Note: the PDK is modified. The flow below ran on IHP SG13G2 with a modified .lib file, in which the cells' delays, pin capacitances and power were randomly rescaled. The results are therefore not those of the original IHP SG13G2. The other PDK files (.lef, .gds, wire RC) are unchanged.

<file path="src/rtl/mpf_vtp_page_split_pkg.sv">
// Shared helpers for the VTP write-channel page splitter: beat classification
// and the page arithmetic used to size each page-contained piece.
package mpf_vtp_page_split_pkg;

  // What an accepted input beat does to the outgoing command fields.
  typedef enum logic [1:0] {
    BEAT_HOLD  = 2'd0,  // continue the current piece, only data changes
    BEAT_SOP   = 2'd1,  // first beat of a source burst
    BEAT_PIECE = 2'd2   // first beat of a follow-on piece in the next page
  } t_beat_kind;

  // Number of cache lines in one translation page.
  function automatic int page_lines(input int page_size, input int line_bytes);
    return page_size / line_bytes;
  endfunction

  // Length of the piece starting at line offset 'off' within a page when
  // 'rem' lines are still to be sent: stop at whichever comes first.
  function automatic logic [31:0] piece_len(input logic [31:0] rem,
                                            input logic [31:0] off,
                                            input logic [31:0] pg_lines);
    logic [31:0] room;
    room = pg_lines - off;
    return (rem < room) ? rem : room;
  endfunction

endpackage

</file>
<file path="src/rtl/mpf_vtp_avalon_wr_page_split.sv">
// Avalon write-channel splitter: cuts any burst that crosses a PAGE_SIZE page
// into page-contained pieces so the downstream VTP stage translates exactly
// once per presented burst. All pieces but the last carry NO_REPLY so the
// source still sees one write response per original burst.
module mpf_vtp_avalon_wr_page_split
  import mpf_vtp_page_split_pkg::*;
#(
  parameter int ADDR_WIDTH      = 42,
  parameter int DATA_WIDTH      = 512,
  parameter int BURST_CNT_WIDTH = 7,
  parameter int USER_WIDTH      = 8,
  parameter int PAGE_SIZE       = 4096,
  parameter int UFLAG_NO_REPLY  = 0,
  parameter int UFLAG_FENCE     = 1,
  parameter int UFLAG_INTERRUPT = 2
) (
  input  logic                       clk,
  input  logic                       reset_n,

  input  logic                       in_write,
  output logic                       in_waitrequest,
  input  logic [ADDR_WIDTH-1:0]      in_address,
  input  logic [BURST_CNT_WIDTH-1:0] in_burstcount,
  input  logic [DATA_WIDTH-1:0]      in_writedata,
  input  logic [DATA_WIDTH/8-1:0]    in_byteenable,
  input  logic [USER_WIDTH-1:0]      in_user,

  output logic                       out_write,
  input  logic                       out_waitrequest,
  output logic [ADDR_WIDTH-1:0]      out_address,
  output logic [BURST_CNT_WIDTH-1:0] out_burstcount,
  output logic [DATA_WIDTH-1:0]      out_writedata,
  output logic [DATA_WIDTH/8-1:0]    out_byteenable,
  output logic [USER_WIDTH-1:0]      out_user,

  output logic [31:0]                split_count
);

  localparam int LINE_BYTES = DATA_WIDTH / 8;
  localparam int PAGE_LINES = page_lines(PAGE_SIZE, LINE_BYTES);
  localparam int OFF_W      = $clog2(PAGE_LINES);
  localparam int BC_W       = BURST_CNT_WIDTH;

  localparam logic [BC_W-1:0]       BC_ONE    = BC_W'(1);
  localparam logic [ADDR_WIDTH-1:0] PAGE_STEP = ADDR_WIDTH'(PAGE_LINES);

  // Burst tracking carried between beats.
  typedef struct packed {
    logic                  in_burst;   // 0: next accepted beat is a source SOP
    logic [BC_W-1:0]       in_rem;     // source beats still to come
    logic [BC_W-1:0]       piece_rem;  // beats left in the current piece
    logic [ADDR_WIDTH-1:0] next_addr;  // line address of the next page
    logic [USER_WIDTH-1:0] sop_user;   // user flags latched at SOP
  } t_page_split_state;

  t_page_split_state state_q, state_d;

  logic                  out_write_q,      out_write_d;
  logic [ADDR_WIDTH-1:0] out_address_q,    out_address_d;
  logic [BC_W-1:0]       out_burstcount_q, out_burstcount_d;
  logic [DATA_WIDTH-1:0] out_writedata_q,  out_writedata_d;
  logic [LINE_BYTES-1:0] out_byteenable_q, out_byteenable_d;
  logic [USER_WIDTH-1:0] out_user_q,       out_user_d;
  logic [31:0]           split_count_q,    split_count_d;

  logic                  accept;
  t_beat_kind            beat_kind;
  logic [OFF_W-1:0]      sop_off;
  logic                  sop_nosplit;
  logic [BC_W:0]         sop_first;
  logic [ADDR_WIDTH-1:0] sop_page_next;
  logic [BC_W-1:0]       piece_new_len;
  logic                  piece_more;

  // Single output register: the source stalls only while a held beat stalls.
  assign in_waitrequest = out_write_q && out_waitrequest;
  assign accept         = in_write && !in_waitrequest;

  // SOP sizing: fences and interrupts are never split so their ordering
  // semantics stay attached to one command.
  assign sop_off       = in_address[OFF_W-1:0];
  assign sop_nosplit   = in_user[UFLAG_FENCE] | in_user[UFLAG_INTERRUPT];
  assign sop_first     = sop_nosplit ? {1'b0, in_burstcount}
                       : (BC_W+1)'(piece_len(32'(in_burstcount), 32'(sop_off),
                                             32'(PAGE_LINES)));
  assign sop_page_next = {in_address[ADDR_WIDTH-1:OFF_W], {OFF_W{1'b0}}} + PAGE_STEP;

  // Follow-on pieces always start page-aligned.
  assign piece_new_len = BC_W'(piece_len(32'(state_q.in_rem), 32'd0, 32'(PAGE_LINES)));
  assign piece_more    = 32'(state_q.in_rem) > 32'(PAGE_LINES);

  // Classify the beat currently presented by the source.
  always_comb begin
    if (!state_q.in_burst) begin
      beat_kind = BEAT_SOP;
    end else if (state_q.piece_rem == '0) begin
      beat_kind = BEAT_PIECE;
    end else begin
      beat_kind = BEAT_HOLD;
    end
  end

  // Next-state for burst tracking and the output register.
  always_comb begin
    state_d          = state_q;
    out_write_d      = out_write_q;
    out_address_d    = out_address_q;
    out_burstcount_d = out_burstcount_q;
    out_writedata_d  = out_writedata_q;
    out_byteenable_d = out_byteenable_q;
    out_user_d       = out_user_q;
    split_count_d    = split_count_q;

    if (out_write_q && !out_waitrequest) begin
      out_write_d = 1'b0;
    end

    if (accept) begin
      out_write_d       = 1'b1;
      out_writedata_d   = in_writedata;
      out_byteenable_d  = in_byteenable;
      state_d.in_rem    = state_q.in_rem - BC_ONE;
      state_d.piece_rem = state_q.piece_rem - BC_ONE;
      state_d.in_burst  = (state_q.in_rem != BC_ONE);

      case (beat_kind)
        BEAT_SOP: begin
          out_address_d    = in_address;
          out_burstcount_d = sop_first[BC_W-1:0];
          out_user_d       = in_user;
          if (sop_first < {1'b0, in_burstcount}) begin
            out_user_d[UFLAG_NO_REPLY] = 1'b1;
          end
          state_d.in_rem    = in_burstcount - BC_ONE;
          state_d.piece_rem = sop_first[BC_W-1:0] - BC_ONE;
          state_d.next_addr = sop_page_next;
          state_d.sop_user  = in_user;
          state_d.in_burst  = (in_burstcount != BC_ONE);
        end
        BEAT_PIECE: begin
          out_address_d    = state_q.next_addr;
          out_burstcount_d = piece_new_len;
          out_user_d       = state_q.sop_user;
          if (piece_more) begin
            out_user_d[UFLAG_NO_REPLY] = 1'b1;
          end
          state_d.next_addr = state_q.next_addr + PAGE_STEP;
          state_d.piece_rem = piece_new_len - BC_ONE;
          split_count_d     = (split_count_q == '1) ? split_count_q
                                                    : split_count_q + 32'd1;
        end
        default: begin
          // Mid-piece beat: command fields keep the piece's values.
        end
      endcase
    end
  end

  // State and output registers; reset drops any partial burst and held beat.
  always_ff @(posedge clk or negedge reset_n) begin
    if (!reset_n) begin
      state_q          <= '0;
      out_write_q      <= 1'b0;
      out_address_q    <= '0;
      out_burstcount_q <= '0;
      out_writedata_q  <= '0;
      out_byteenable_q <= '0;
      out_user_q       <= '0;
      split_count_q    <= '0;
    end else begin
      state_q          <= state_d;
      out_write_q      <= out_write_d;
      out_address_q    <= out_address_d;
      out_burstcount_q <= out_burstcount_d;
      out_writedata_q  <= out_writedata_d;
      out_byteenable_q <= out_byteenable_d;
      out_user_q       <= out_user_d;
      split_count_q    <= split_count_d;
    end
  end

  assign out_write      = out_write_q;
  assign out_address    = out_address_q;
  assign out_burstcount = out_burstcount_q;
  assign out_writedata  = out_writedata_q;
  assign out_byteenable = out_byteenable_q;
  assign out_user       = out_user_q;
  assign split_count    = split_count_q;

  // A zero-length burst would wrap the beat counters; flag it in simulation.
  a_burstcount_nonzero: assert property (
    @(posedge clk) disable iff (!reset_n)
      (accept && !state_q.in_burst) |-> (in_burstcount != '0)
  ) else $fatal(1, "burstcount 0 accepted at SOP");

endmodule
</file>
<file path="config.mk">
export PLATFORM = ihp-sg13g2
export DESIGN_NAME = mpf_vtp_avalon_wr_page_split
export DESIGN_NICKNAME = d
export VERILOG_FILES = /design/src/rtl/mpf_vtp_page_split_pkg.sv /design/src/rtl/mpf_vtp_avalon_wr_page_split.sv
export SDC_FILE = /design/constraint.sdc
export NUM_CORES = 2
export LEC_CHECK = 0
export ABC_AREA = 1
export BUFFER_PORTS_ARGS = -buffer_cell sg13g2_buf_2
export CAP_MARGIN = 20
export CORE_AREA = 17 17 433 436
export CTS_BUF_LIST = sg13g2_buf_2
export CTS_CLUSTER_DIAMETER = 200
export DETAILED_ROUTE_END_ITERATION = 8
export DIE_AREA = 0 0 450 453
export LIB_FILES = /design/modified/sg13g2_stdcell_typ_1p20V_25C.lib
export RECOVER_POWER = 25
export SETUP_SLACK_MARGIN = 0.4
export SYNTH_ARGS = -nofsm -noshare
export SYNTH_HDL_FRONTEND = slang
export SYNTH_SLANG_ARGS = --single-unit
</file>
<file path="constraint.sdc">
create_clock -name clk -period 4.4 [get_ports clk]
set_input_delay 0.44 -clock clk [delete_from_list [all_inputs] [get_ports clk]]
set_output_delay 0.44 -clock clk [all_outputs]
set_load 0.02 [all_outputs]
</file>
<file path="ihp-sg13g2_excerpts/config.mk">
# Excerpt of ihp-sg13g2/config.mk
# The design's config.mk overrides what is set with ?=.
export DONT_USE_CELLS += \
sg13g2_lgcp_1 \
sg13g2_sighold \
sg13g2_slgcp_1 \
sg13g2_dfrbp_2
export MIN_ROUTING_LAYER    ?= Metal2
export MAX_ROUTING_LAYER    ?= Metal5
</file>
<file path="ihp-sg13g2_excerpts/tech.lef">
# Excerpt of ihp-sg13g2/lef/sg13g2_tech.lef
LAYER Metal2
  TYPE ROUTING ;
  DIRECTION VERTICAL ;
  PITCH 0.48 ;
  WIDTH 0.20 ;
END Metal2
LAYER Metal3
  TYPE ROUTING ;
  DIRECTION HORIZONTAL ;
  PITCH 0.42 ;
  WIDTH 0.20 ;
END Metal3
LAYER Metal4
  TYPE ROUTING ;
  DIRECTION VERTICAL ;
  PITCH 0.48 ;
  WIDTH 0.20 ;
END Metal4
LAYER Metal5
  TYPE ROUTING ;
  DIRECTION HORIZONTAL ;
  PITCH 0.42 ;
  WIDTH 0.20 ;
END Metal5
# Excerpt of ihp-sg13g2/lef/sg13g2_stdcell.lef
SITE CoreSite
  CLASS CORE ;
  SIZE 0.48 BY 3.78 ;
END CoreSite
</file>
<file path="ihp-sg13g2_excerpts/setRC.tcl">
# Excerpt of ihp-sg13g2/setRC.tcl
# Resistance in kohm and capacitance in pF, per um of wire. Final timing uses extracted values instead.
set_layer_rc -layer Metal2 -resistance 2.53519E-03 -capacitance 1.69121E-04
set_layer_rc -layer Metal3 -resistance 1.54329E-03 -capacitance 1.82832E-04
set_layer_rc -layer Metal4 -resistance 6.31424E-04 -capacitance 1.66454E-04
set_layer_rc -layer Metal5 -resistance 6.84051E-04 -capacitance 8.57431E-05
set_wire_rc -signal -resistance 2.07259E-03 -capacitance 1.73072E-04
set_wire_rc -clock -resistance 2.48603E-03 -capacitance 1.44812E-04
</file>
<file path="ihp-sg13g2_excerpts/modified/cells.lib">
/* modified .lib (not the original values) */
/* Excerpt of the modified library that the flow read. It holds, for a selection of cell families,
   the type with the most instances after synthesis. It also covers part of the worst setup path
   after layout. Delay tables are given for some arcs of that path, cut to the rows and columns near
   its slews and loads. Further tables are examples, with their first few index points only. Other
   cells, attributes and tables are omitted. */
/* /design/modified/sg13g2_stdcell_typ_1p20V_25C.lib (modified) */
library (sg13g2_stdcell_typ_1p20V_25C) {
  delay_model : table_lookup;
  capacitive_load_unit (1,pf);
  leakage_power_unit : "1pW";
  time_unit : "1ns";
  voltage_unit : "1V";
  nom_voltage : 1.2;
  power_lut_template (POWER_7x7ds1) {
    variable_1 : input_transition_time;
    variable_2 : total_output_net_capacitance;
  }
  lu_table_template (TIMING_DELAY_7x7ds1) {
    variable_1 : input_net_transition;
    variable_2 : total_output_net_capacitance;
  }
  power_lut_template (passive_POWER_7x1ds1) {
    variable_1 : input_transition_time;
  }
  cell (sg13g2_a21oi_1) {
    area : 9.072;
    cell_leakage_power : 170.571;
    pin (Y) {
      direction : "output";
      function : "!((A1*A2)+B1)";
      max_capacitance : 0.3;
      timing () {
        related_pin : "A1";
        timing_sense : negative_unate;
        timing_type : combinational;
        cell_rise (TIMING_DELAY_7x7ds1) {
          index_1 ("0.0186, 0.0966");
          index_2 ("0.001, 0.0234");
          values ( \
            "0.0647361, 0.24661", \
            "0.100254, 0.291404" \
          );
        }
      }
      internal_power () {
        related_pin : "B1";
        rise_power (POWER_7x7ds1) {
          index_1 ("0.0186, 0.0966");
          index_2 ("0.001, 0.0234, 0.039");
          values ( \
            "0.00302055, 0.00362321, 0.00356762", \
            "0.00294049, 0.00328801, 0.00335271" \
          );
        }
      }
    }
    pin (A1) {
      direction : "input";
      capacitance : 0.00385782;
      rise_capacitance : 0.00382198;
      fall_capacitance : 0.00389366;
    }
    pin (A2) {
      direction : "input";
      capacitance : 0.00390335;
      rise_capacitance : 0.00396265;
      fall_capacitance : 0.00384404;
    }
    pin (B1) {
      direction : "input";
      capacitance : 0.00368421;
      rise_capacitance : 0.00377446;
      fall_capacitance : 0.00359397;
    }
  }
  cell (sg13g2_and2_1) {
    area : 9.072;
    cell_leakage_power : 187.15;
    pin (X) {
      direction : "output";
      function : "(A*B)";
      max_capacitance : 0.3;
      timing () {
        related_pin : "A";
        timing_sense : positive_unate;
        timing_type : combinational;
        cell_rise (TIMING_DELAY_7x7ds1) {
          index_1 ("0.0186, 0.0966");
          index_2 ("0.001, 0.0234, 0.039");
          values ( \
            "0.078894, 0.160748, 0.212754", \
            "0.1172, 0.200212, 0.252128" \
          );
        }
      }
    }
    pin (A) {
      direction : "input";
      capacitance : 0.00289852;
      rise_capacitance : 0.00290058;
      fall_capacitance : 0.00289644;
    }
    pin (B) {
      direction : "input";
      capacitance : 0.00289118;
      rise_capacitance : 0.00295203;
      fall_capacitance : 0.00283032;
    }
  }
  cell (sg13g2_buf_1) {
    area : 7.2576;
    cell_leakage_power : 275.792;
    pin (X) {
      direction : "output";
      function : "A";
      max_capacitance : 0.3;
    }
    pin (A) {
      direction : "input";
      capacitance : 0.00251236;
      rise_capacitance : 0.00254493;
      fall_capacitance : 0.0024798;
    }
  }
  cell (sg13g2_buf_2) {
    area : 9.072;
    pin (X) {
      direction : "output";
      function : "A";
      max_capacitance : 0.6;
      timing () {
        related_pin : "A";
        timing_sense : positive_unate;
        timing_type : combinational;
        cell_rise (TIMING_DELAY_7x7ds1) {
          index_1 ("0.0186, 0.0966");
          index_2 ("0.001, 0.0468");
          values ( \
            "0.0633572, 0.142608", \
            "0.105664, 0.186137" \
          );
        }
      }
    }
    pin (A) {
      direction : "input";
      capacitance : 0.00290738;
      rise_capacitance : 0.00295593;
      fall_capacitance : 0.00285883;
    }
  }
  cell (sg13g2_dfrbpq_1) {
    area : 48.9888;
    cell_leakage_power : 1204.82;
    pin (Q) {
      direction : "output";
      function : "IQ";
      max_capacitance : 0.3;
    }
    pin (CLK) {
      direction : "input";
      capacitance : 0.0034621;
      rise_capacitance : 0.00371169;
      fall_capacitance : 0.00317091;
      internal_power () {
        rise_power (passive_POWER_7x1ds1) {
          index_1 ("0.0186, 0.0966");
          values ( \
            "0.0157969, 0.0152445" \
          );
        }
      }
    }
    pin (D) {
      direction : "input";
      capacitance : 0.00177452;
      rise_capacitance : 0.00176191;
      fall_capacitance : 0.00178715;
    }
    pin (RESET_B) {
      direction : "input";
      capacitance : 0.00635832;
      rise_capacitance : 0.00637074;
      fall_capacitance : 0.00634798;
    }
    ff (IQ,IQN) {
      clear : "RESET_B'";
      clocked_on : "CLK";
      next_state : "D";
    }
  }
  cell (sg13g2_dfrbpq_2) {
    area : 50.8032;
    pin (Q) {
      direction : "output";
      function : "IQ";
      max_capacitance : 0.6;
      timing () {
        related_pin : "CLK";
        timing_sense : non_unate;
        timing_type : rising_edge;
        cell_rise (TIMING_DELAY_7x7ds1) {
          index_1 ("0.0966, 0.174");
          index_2 ("0.001, 0.0468");
          values ( \
            "0.260386, 0.351517", \
            "0.293008, 0.384119" \
          );
        }
      }
    }
    pin (CLK) {
      direction : "input";
      capacitance : 0.00347382;
      rise_capacitance : 0.00372384;
      fall_capacitance : 0.00318214;
    }
    pin (D) {
      direction : "input";
      capacitance : 0.0017791;
      rise_capacitance : 0.00176666;
      fall_capacitance : 0.00179155;
    }
    pin (RESET_B) {
      direction : "input";
      capacitance : 0.0064134;
      rise_capacitance : 0.00642635;
      fall_capacitance : 0.00640261;
    }
    ff (IQ,IQN) {
      clear : "RESET_B'";
      clocked_on : "CLK";
      next_state : "D";
    }
  }
  cell (sg13g2_inv_1) {
    area : 5.4432;
    cell_leakage_power : 148.688;
    pin (Y) {
      direction : "output";
      function : "!(A)";
      max_capacitance : 0.3;
      timing () {
        related_pin : "A";
        timing_sense : negative_unate;
        timing_type : combinational;
        cell_rise (TIMING_DELAY_7x7ds1) {
          index_1 ("0.0186, 0.0966, 0.174");
          index_2 ("0.001, 0.0234");
          values ( \
            "0.0275567, 0.113762", \
            "0.0533768, 0.170688", \
            "0.0662755, 0.21578" \
          );
        }
      }
    }
    pin (A) {
      direction : "input";
      capacitance : 0.00361299;
      rise_capacitance : 0.00367819;
      fall_capacitance : 0.00354779;
    }
  }
  cell (sg13g2_mux2_1) {
    area : 18.144;
    cell_leakage_power : 480.361;
    pin (X) {
      direction : "output";
      function : "(!S*A0)+(S*A1)";
      max_capacitance : 0.3;
      timing () {
        related_pin : "A0";
        timing_sense : positive_unate;
        timing_type : combinational;
        cell_rise (TIMING_DELAY_7x7ds1) {
          index_1 ("0.0186, 0.0966");
          index_2 ("0.001, 0.0234");
          values ( \
            "0.133751, 0.25331", \
            "0.193875, 0.313996" \
          );
        }
      }
      internal_power () {
        related_pin : "S";
        rise_power (POWER_7x7ds1) {
          index_1 ("0.0186, 0.0966, 0.174");
          index_2 ("0.001, 0.0234");
          values ( \
            "0.011346, 0.0118217", \
            "0.0112318, 0.0116834", \
            "0.0111928, 0.0115559" \
          );
        }
      }
    }
    pin (A0) {
      direction : "input";
      capacitance : 0.00280836;
      rise_capacitance : 0.00285124;
      fall_capacitance : 0.00276546;
    }
    pin (A1) {
      direction : "input";
      capacitance : 0.00291346;
      rise_capacitance : 0.00295617;
      fall_capacitance : 0.00287074;
    }
    pin (S) {
      direction : "input";
      capacitance : 0.00510081;
      rise_capacitance : 0.00514756;
      fall_capacitance : 0.00505407;
    }
  }
  cell (sg13g2_nand2_1) {
    area : 7.2576;
    cell_leakage_power : 118.619;
    pin (Y) {
      direction : "output";
      function : "!(A*B)";
      max_capacitance : 0.3;
    }
    pin (A) {
      direction : "input";
      capacitance : 0.00398258;
      rise_capacitance : 0.00404014;
      fall_capacitance : 0.00392502;
    }
    pin (B) {
      direction : "input";
      capacitance : 0.00410981;
      rise_capacitance : 0.00427252;
      fall_capacitance : 0.00394708;
    }
  }
  cell (sg13g2_nand2_2) {
    area : 10.8864;
    pin (Y) {
      direction : "output";
      function : "!(A*B)";
      max_capacitance : 0.6;
      timing () {
        related_pin : "A";
        timing_sense : negative_unate;
        timing_type : combinational;
        cell_fall (TIMING_DELAY_7x7ds1) {
          index_1 ("0.0966, 0.174, 0.3294");
          index_2 ("0.001, 0.0468, 0.078");
          values ( \
            "0.0739696, 0.258225, 0.36053", \
            "0.0918983, 0.312881, 0.421463", \
            "0.11603, 0.398874, 0.525806" \
          );
        }
      }
    }
    pin (A) {
      direction : "input";
      capacitance : 0.00771644;
      rise_capacitance : 0.00784422;
      fall_capacitance : 0.00758866;
    }
    pin (B) {
      direction : "input";
      capacitance : 0.00788412;
      rise_capacitance : 0.00821419;
      fall_capacitance : 0.00755405;
    }
  }
  cell (sg13g2_nor2_1) {
    area : 7.2576;
    cell_leakage_power : 230.527;
    pin (Y) {
      direction : "output";
      function : "!(A+B)";
      max_capacitance : 0.3;
    }
    pin (A) {
      direction : "input";
      capacitance : 0.00325353;
      rise_capacitance : 0.00322303;
      fall_capacitance : 0.00328402;
    }
    pin (B) {
      direction : "input";
      capacitance : 0.00312339;
      rise_capacitance : 0.00320226;
      fall_capacitance : 0.00304451;
    }
  }
  cell (sg13g2_nor2_2) {
    area : 10.8864;
    pin (Y) {
      direction : "output";
      function : "!(A+B)";
      max_capacitance : 0.3;
      timing () {
        related_pin : "B";
        timing_sense : negative_unate;
        timing_type : combinational;
        cell_rise (TIMING_DELAY_7x7ds1) {
          index_1 ("0.0186, 0.0966, 0.174");
          index_2 ("0.001, 0.0234");
          values ( \
            "0.0441065, 0.14103", \
            "0.0732506, 0.189204", \
            "0.0882473, 0.22949" \
          );
        }
      }
    }
    pin (A) {
      direction : "input";
      capacitance : 0.00620955;
      rise_capacitance : 0.00616063;
      fall_capacitance : 0.00625847;
    }
    pin (B) {
      direction : "input";
      capacitance : 0.00599662;
      rise_capacitance : 0.0061537;
      fall_capacitance : 0.00583954;
    }
  }
  cell (sg13g2_o21ai_1) {
    area : 9.072;
    cell_leakage_power : 184.894;
    pin (Y) {
      direction : "output";
      function : "!((A1+A2)*B1)";
      max_capacitance : 0.3;
      timing () {
        related_pin : "A2";
        timing_sense : negative_unate;
        timing_type : combinational;
        cell_rise (TIMING_DELAY_7x7ds1) {
          index_1 ("0.0186, 0.0966, 0.174");
          index_2 ("0.001, 0.0234");
          values ( \
            "0.111119, 0.411092", \
            "0.167005, 0.478785", \
            "0.20623, 0.54491" \
          );
        }
      }
    }
    pin (A1) {
      direction : "input";
      capacitance : 0.00438302;
      rise_capacitance : 0.00450343;
      fall_capacitance : 0.0042626;
    }
    pin (A2) {
      direction : "input";
      capacitance : 0.00434278;
      rise_capacitance : 0.0045858;
      fall_capacitance : 0.00409976;
    }
    pin (B1) {
      direction : "input";
      capacitance : 0.00417252;
      rise_capacitance : 0.00428951;
      fall_capacitance : 0.00405553;
    }
  }
  cell (sg13g2_or2_1) {
    area : 9.072;
    cell_leakage_power : 189.577;
    pin (X) {
      direction : "output";
      function : "(A+B)";
      max_capacitance : 0.3;
      timing () {
        related_pin : "A";
        timing_sense : positive_unate;
        timing_type : combinational;
        cell_rise (TIMING_DELAY_7x7ds1) {
          index_1 ("0.0186, 0.0966");
          index_2 ("0.001, 0.0234");
          values ( \
            "0.079477, 0.172501", \
            "0.131878, 0.225639" \
          );
        }
      }
    }
    pin (A) {
      direction : "input";
      capacitance : 0.00244406;
      rise_capacitance : 0.00243471;
      fall_capacitance : 0.00245341;
    }
    pin (B) {
      direction : "input";
      capacitance : 0.00227415;
      rise_capacitance : 0.00232547;
      fall_capacitance : 0.00222282;
    }
  }
  cell (sg13g2_xnor2_1) {
    area : 14.5152;
    cell_leakage_power : 276.569;
    pin (Y) {
      direction : "output";
      function : "!(A^B)";
      max_capacitance : 0.3;
      timing () {
        related_pin : "B";
        timing_sense : non_unate;
        timing_type : combinational;
        cell_fall (TIMING_DELAY_7x7ds1) {
          index_1 ("0.0186, 0.0966");
          index_2 ("0.001, 0.0234, 0.039");
          values ( \
            "0.0550695, 0.180902, 0.265424", \
            "0.0891404, 0.229108, 0.314757" \
          );
        }
      }
    }
    pin (A) {
      direction : "input";
      capacitance : 0.0069148;
      rise_capacitance : 0.00695563;
      fall_capacitance : 0.00687398;
    }
    pin (B) {
      direction : "input";
      capacitance : 0.00625862;
      rise_capacitance : 0.00628482;
      fall_capacitance : 0.00623242;
    }
  }
}
</file>
Results with the modified .lib:
# Use of the excerpt's cells after synthesis

Instances and area:

| cell             | count | area of all instances (um^2) |
|---|---|---|
| dfrbpq_1         | 725   | 35516.9 |
| mux2_1           | 579   | 10505.4 |
| nor2_1           | 154   | 1117.7 |
| inv_1            | 153   | 832.8 |
| a21oi_1          | 129   | 1170.3 |
| nand2_1          | 121   | 878.2 |
| buf_1            | 110   | 798.3 |
| o21ai_1          | 89    | 807.4 |
| xnor2_1          | 36    | 522.5 |
| and2_1           | 10    | 90.7 |
| nor2_2           | 9     | 98.0 |
| buf_2            | 8     | 72.6 |
| nand2_2          | 5     | 54.4 |
| or2_1            | 1     | 9.1 |
| other types (22) | 141   | 1679.5 |
| total            | 2270  | 54153.8 |

# Worst setup path after layout, arc by arc

Extracted parasitics: loads include the wires, and delays are computed at the effective capacitance, not at the whole load.

Path kind: register to register
Clock arrival at the launching flip-flop: 0.9084 ns

Arcs:

| cell            | pins     | edges        | input wire delay (ns) | input transition (ns) | output load (pF) | arc delay (ns) |
|---|---|---|---|---|---|---|
| dfrbpq_2        | CLK to Q | rise to rise | 0.0000                | 0.1129                | 0.0135           | 0.2920 |
| nand3_1         | B to Y   | rise to fall | 0.0002                | 0.0519                | 0.0117           | 0.1990 |
| nor2_2          | A to Y   | fall to rise | 0.0001                | 0.1805                | 0.0129           | 0.1724 |
| nand2_2         | A to Y   | rise to fall | 0.0002                | 0.1200                | 0.0094           | 0.1150 |
| nor2_2          | B to Y   | fall to rise | 0.0001                | 0.0836                | 0.0155           | 0.1411 |
| nand2_2         | A to Y   | rise to fall | 0.0001                | 0.1239                | 0.0152           | 0.1415 |
| nor3_2          | B to Y   | fall to rise | 0.0003                | 0.1083                | 0.0159           | 0.2273 |
| buf_1           | A to X   | rise to rise | 0.0002                | 0.1987                | 0.0084           | 0.1476 |
| buf_1           | A to X   | rise to rise | 0.0001                | 0.0543                | 0.0044           | 0.0846 |
| buf_2           | A to X   | rise to rise | 0.0000                | 0.0323                | 0.0097           | 0.0858 |
| buf_2           | A to X   | rise to rise | 0.0002                | 0.0353                | 0.0110           | 0.0898 |
| buf_2           | A to X   | rise to rise | 0.0002                | 0.0383                | 0.0042           | 0.0795 |
| [16 not listed] | n/a      | n/a          | n/a                   | n/a                   | n/a              | n/a |
| buf_1           | A to X   | rise to rise | 0.0001                | 0.0302                | 0.0046           | 0.0737 |
| buf_1           | A to X   | rise to rise | 0.0000                | 0.0323                | 0.0088           | 0.0886 |
| buf_1           | A to X   | rise to rise | 0.0002                | 0.0506                | 0.0063           | 0.0891 |
| buf_1           | A to X   | rise to rise | 0.0001                | 0.0403                | 0.0058           | 0.0824 |
| buf_1           | A to X   | rise to rise | 0.0001                | 0.0375                | 0.0108           | 0.0979 |
| buf_1           | A to X   | rise to rise | 0.0002                | 0.0597                | 0.0046           | 0.0881 |
| buf_1           | A to X   | rise to rise | 0.0000                | 0.0337                | 0.0072           | 0.0841 |
| buf_1           | A to X   | rise to rise | 0.0001                | 0.0436                | 0.0093           | 0.0956 |
| buf_2           | A to X   | rise to rise | 0.0002                | 0.0529                | 0.0096           | 0.0968 |
| buf_2           | A to X   | rise to rise | 0.0002                | 0.0360                | 0.0110           | 0.0902 |
| xnor2_1         | B to Y   | rise to fall | 0.0001                | 0.0383                | 0.0076           | 0.1016 |
| o21ai_1         | A2 to Y  | fall to rise | 0.0001                | 0.1015                | 0.0023           | 0.1876 |

Data arrival time: 5.0884 ns
Data required time: 5.0904 ns
Slack: 0.0020 ns

Results with the modified .lib:
==> results.md <==
* Status: complete, but fails checks
* Violated checks: fanout limit
* Root Driver: buf_2
* Register-to-Register Path Depth at 39
* Reg-to-Reg End: split_count[9]$_DFFE_PN0P_
* Row count at 110
* DR iter-0 viols at 2122
* Share of the synthesized area in the top cell type at 65.59%
* Top Metal Used: Metal5
* Util after Layout at 46.40%
* P_sw at 4.067 mW
* P_int at 16.91 mW
* Layout area overhead at 48.08%
* Yosys synthesis warning count at 1
* Area contributors post-synth: dfrbpq_1 66%, mux2_1 19%, a21oi_1 2.2%, nor2_1 2.1%, nand2_1 1.6%
* Seq/Total Area, Yosys at 65.59%
* Syn nets at 2907
* DP Area at 67120 µm²
* N_taps at 0
* DR WL/cell at 43.93 µm
* PD cells at between 200 and 300 nW/µm²
* Detail Route Antenna Nets at 0
* Most common cell in the netlist: dfrbpq_1
* # clock sinks at ~730
* Critical hold path startpoint: in_address[38]
* Pleak at 12100 nW
* Reg2reg setup slack at 0.002 ns
* Crit path time final at roughly 4.4 ns
* Final HPWL DP at around 160000 µm
* Final Power at 20.99 mW
* Final WS setup at approximately 0.0020 ns
* Die Ht at 453 µm
* Pin count of the biggest net entering global routing at 17
* Leading area contributor after synthesis: dfrbpq_1
* Metal4 wire len at 9292 µm
* Clk buf depth at 3
* Sequential power share at ~70%
* Vias in the first global route at 28550
* WHS Endpoint: state_q[46]$_DFFE_PN0P_
* Fin. max-slew vios at 0
* Hold Crit Class: in -> reg
* Core ar. at 172800 µm²
* Most common cell on crit path: buf_1
* Cell area after synthesis at 54150 µm²
* Die Footprint at 203900 µm²
* WL Metal3 at roughly 94000 µm
* GRT overflow at 0
* Starting Density at 31.33%
* Gp weighted congestion at roughly 0.62
* Synth top cells by count: 725 x dfrbpq_1, 579 x mux2_1, 154 x nor2_1
* Clock power frac at 11.5%
* Clock Pin Slew Worst Setup and Hold Paths at 0.11 ns
* Max VDD drop at 0.003661 V
* CTS tree: done
* Total vias in the final route at between 20000 and 30000
* Register bit total from synthesis at 725
* CP Launch Type: flop
* Ys flop type: dfrbpq_1
* FF-to-FF Start: split_count[1]$_DFFE_PN0P_
* RSZ-0062 raised after global routing: true
* Via/cell ratio at 5.999
* Avg Inst Size Synth at 23.86 µm²
* Sw Ratio at 19.38%
* Global-route wire length before repair at between 200000 and 300000 µm
* Slowest cell on the critical path: dfrbpq_2
* Total Routed Length at 205200 µm
* Pre-CTS setup slack at -0.3926 ns
* Comb pwr share at about a fifth
* Final Skew at 0.06271 ns
* Gr usage total at 12.27%
* Setup_tns at 0 ns
* I/O Buffers at around 1300
* Hold Path Depth at 7
* Metal2 Routed Length at slightly above 100000 µm
* Final Non-Filler Cells at 4672
* H-tree depth at 4
* Fin area at roughly 80000 µm²
* Distinct cells, synth at 36
* Worst path required time at 5.09 ns
* Clock buffer count from CTS at ~110
* Pre-Repair DR Iteration Count at 5
* Setup crit end kind: flop
* Slew margin rel. at a little over two thirds
* Die X at 450 µm
* F_max at 227.4 MHz
* Clk Latency, worst-skew pair at 0.93 ns
* Nets at between 5000 and 6000
* Residual DRC count at 0
* Crit-path max FO at 3
* I/O pins at between 1000 and 1500
* Worst path max stage delay at ~0.29 ns
* Hold Slack at 0.1917 ns
* Final hold vios at 0
* Final Cycle Share at about 100%
* Inst Count DP at 3740
* Max-cap violations at 0
* Share of cells above drive strength 1 at approximately a third
* Slew @ Worst Pin at 0.7603 ns
* Endpoints failing setup at 0
* Cells after Synth at 2270
* Max-fanout violation count at 2
* Setup CP Type: reg -> reg
* CP arrival at 5.09 ns
* Initial antenna violation count at 8
-- worst max-delay path, delay by kind of cell, from the launching register on --
| family | cells | cell delay, ns |
|---|---|---|
| buf+inv | 31 | 2.61 |
| flops | 1 | 0.29 |
| compound gates | 1 | 0.19 |
| simple gates | 6 | 0.99 |
| xor+xnor | 1 | 0.10 |
-- registers in the layout, summed over array words and instances, names as in the netlist --
| signal | flops |
|---|---|
| out_writedata | 512 |
| out_write | 1 |
| out_byteenable | 64 |
| out_burstcount | 7 |
| state_q | 59 |
| out_user | 8 |
| out_address | 42 |
| split_count | 32 |
-- kinds of logic after synthesis --
family,share of synthesized area (%)
xor+xnor,1.126
simple gates,6.007
compound gates,4.341
mux,19.40
buf+inv,3.541
flops,65.59
-- power by group through the flow --
stage | clock network, mW | logic [mW] | registers [mW]
6_report | 2.41 | 3.93 | 14.6
5_1_grt | 2.63 | 4.13 | 14.7
4_1_cts | 2.38 | 3.87 | 14.6
3_5_place_dp | 0 | 3.38 | 14.9
3_3_place_gp | 0 | 3.38 | 14.9
2_1_floorplan | 0 | 1.08 | 15.3
-- layer usage --
metal | GRT usage [%] | vias to the layer above
Metal5 | 0.001657 | -
Metal4 | 0.6220 | 30
Metal3 | 20.51 | 1046
Metal2 | 28.75 | 13910
Metal1 | - | 13040
-- layout make-up --
type | count | area (µm²)
Clock buffer | 113 | 1025
Sequential cell | 725 | 35530
Multi-Input combinational cell | 1263 | 16930
Inverter | 156 | 885.4
Clock inverter | 1 | 10.89
Antenna cell | 8 | 43.55
Fill cell | 9451 | 92650
Timing Repair Buffer | 2406 | 25760
-- repair_timing --
item / 4_1_cts / 5_1_grt
hold buffers: 616 / 16
hold endpoints to repair: 625 / 19
endpoints found under the setup margin: 47 / 52
resized for setup: 25 / 84
pin swaps: 34 / 57
setup buffers: 118 / 60
-- cells in the final DEF (no fill, tap or decap), drive strengths merged --
master       instances
and4                 1
a21o                10
a21oi              130
nor4                 5
nand3b               2
nand2              126
nand3               25
and3                 3
a22oi               16
a221oi               4
and2                10
xnor2               36
antennanp            8
xor2                 6
o21ai               89
nor2b                8
nand2b              16
dfrbpq             725
inv                157
dlygate4sd3        632
nand4                4
mux2               579
nor2               163
or2                  1
buf               1887
nor3                29
-- worst max path at each step --
stage / start / endpoint / slack (ns) / cells past startpoint
floorplan: split_count[1]$_DFFE_PN0P_ / split_count[29]$_DFFE_PN0P_ / 0.26 / 20
global placement: state_q[64]$_DFFE_PN0P_ / state_q[49]$_DFFE_PN0P_ / -0.23 / 20
detailed placement: state_q[64]$_DFFE_PN0P_ / state_q[47]$_DFFE_PN0P_ / -0.39 / 20
CTS: state_q[64]$_DFFE_PN0P_ / state_q[47]$_DFFE_PN0P_ / 0.37 / 24
global route: split_count[1]$_DFFE_PN0P_ / split_count[9]$_DFFE_PN0P_ / -0.28 / 39
finish: split_count[1]$_DFFE_PN0P_ / split_count[9]$_DFFE_PN0P_ / 0.002 / 39
No activity file was read; power rests on OpenSTA's default activity.
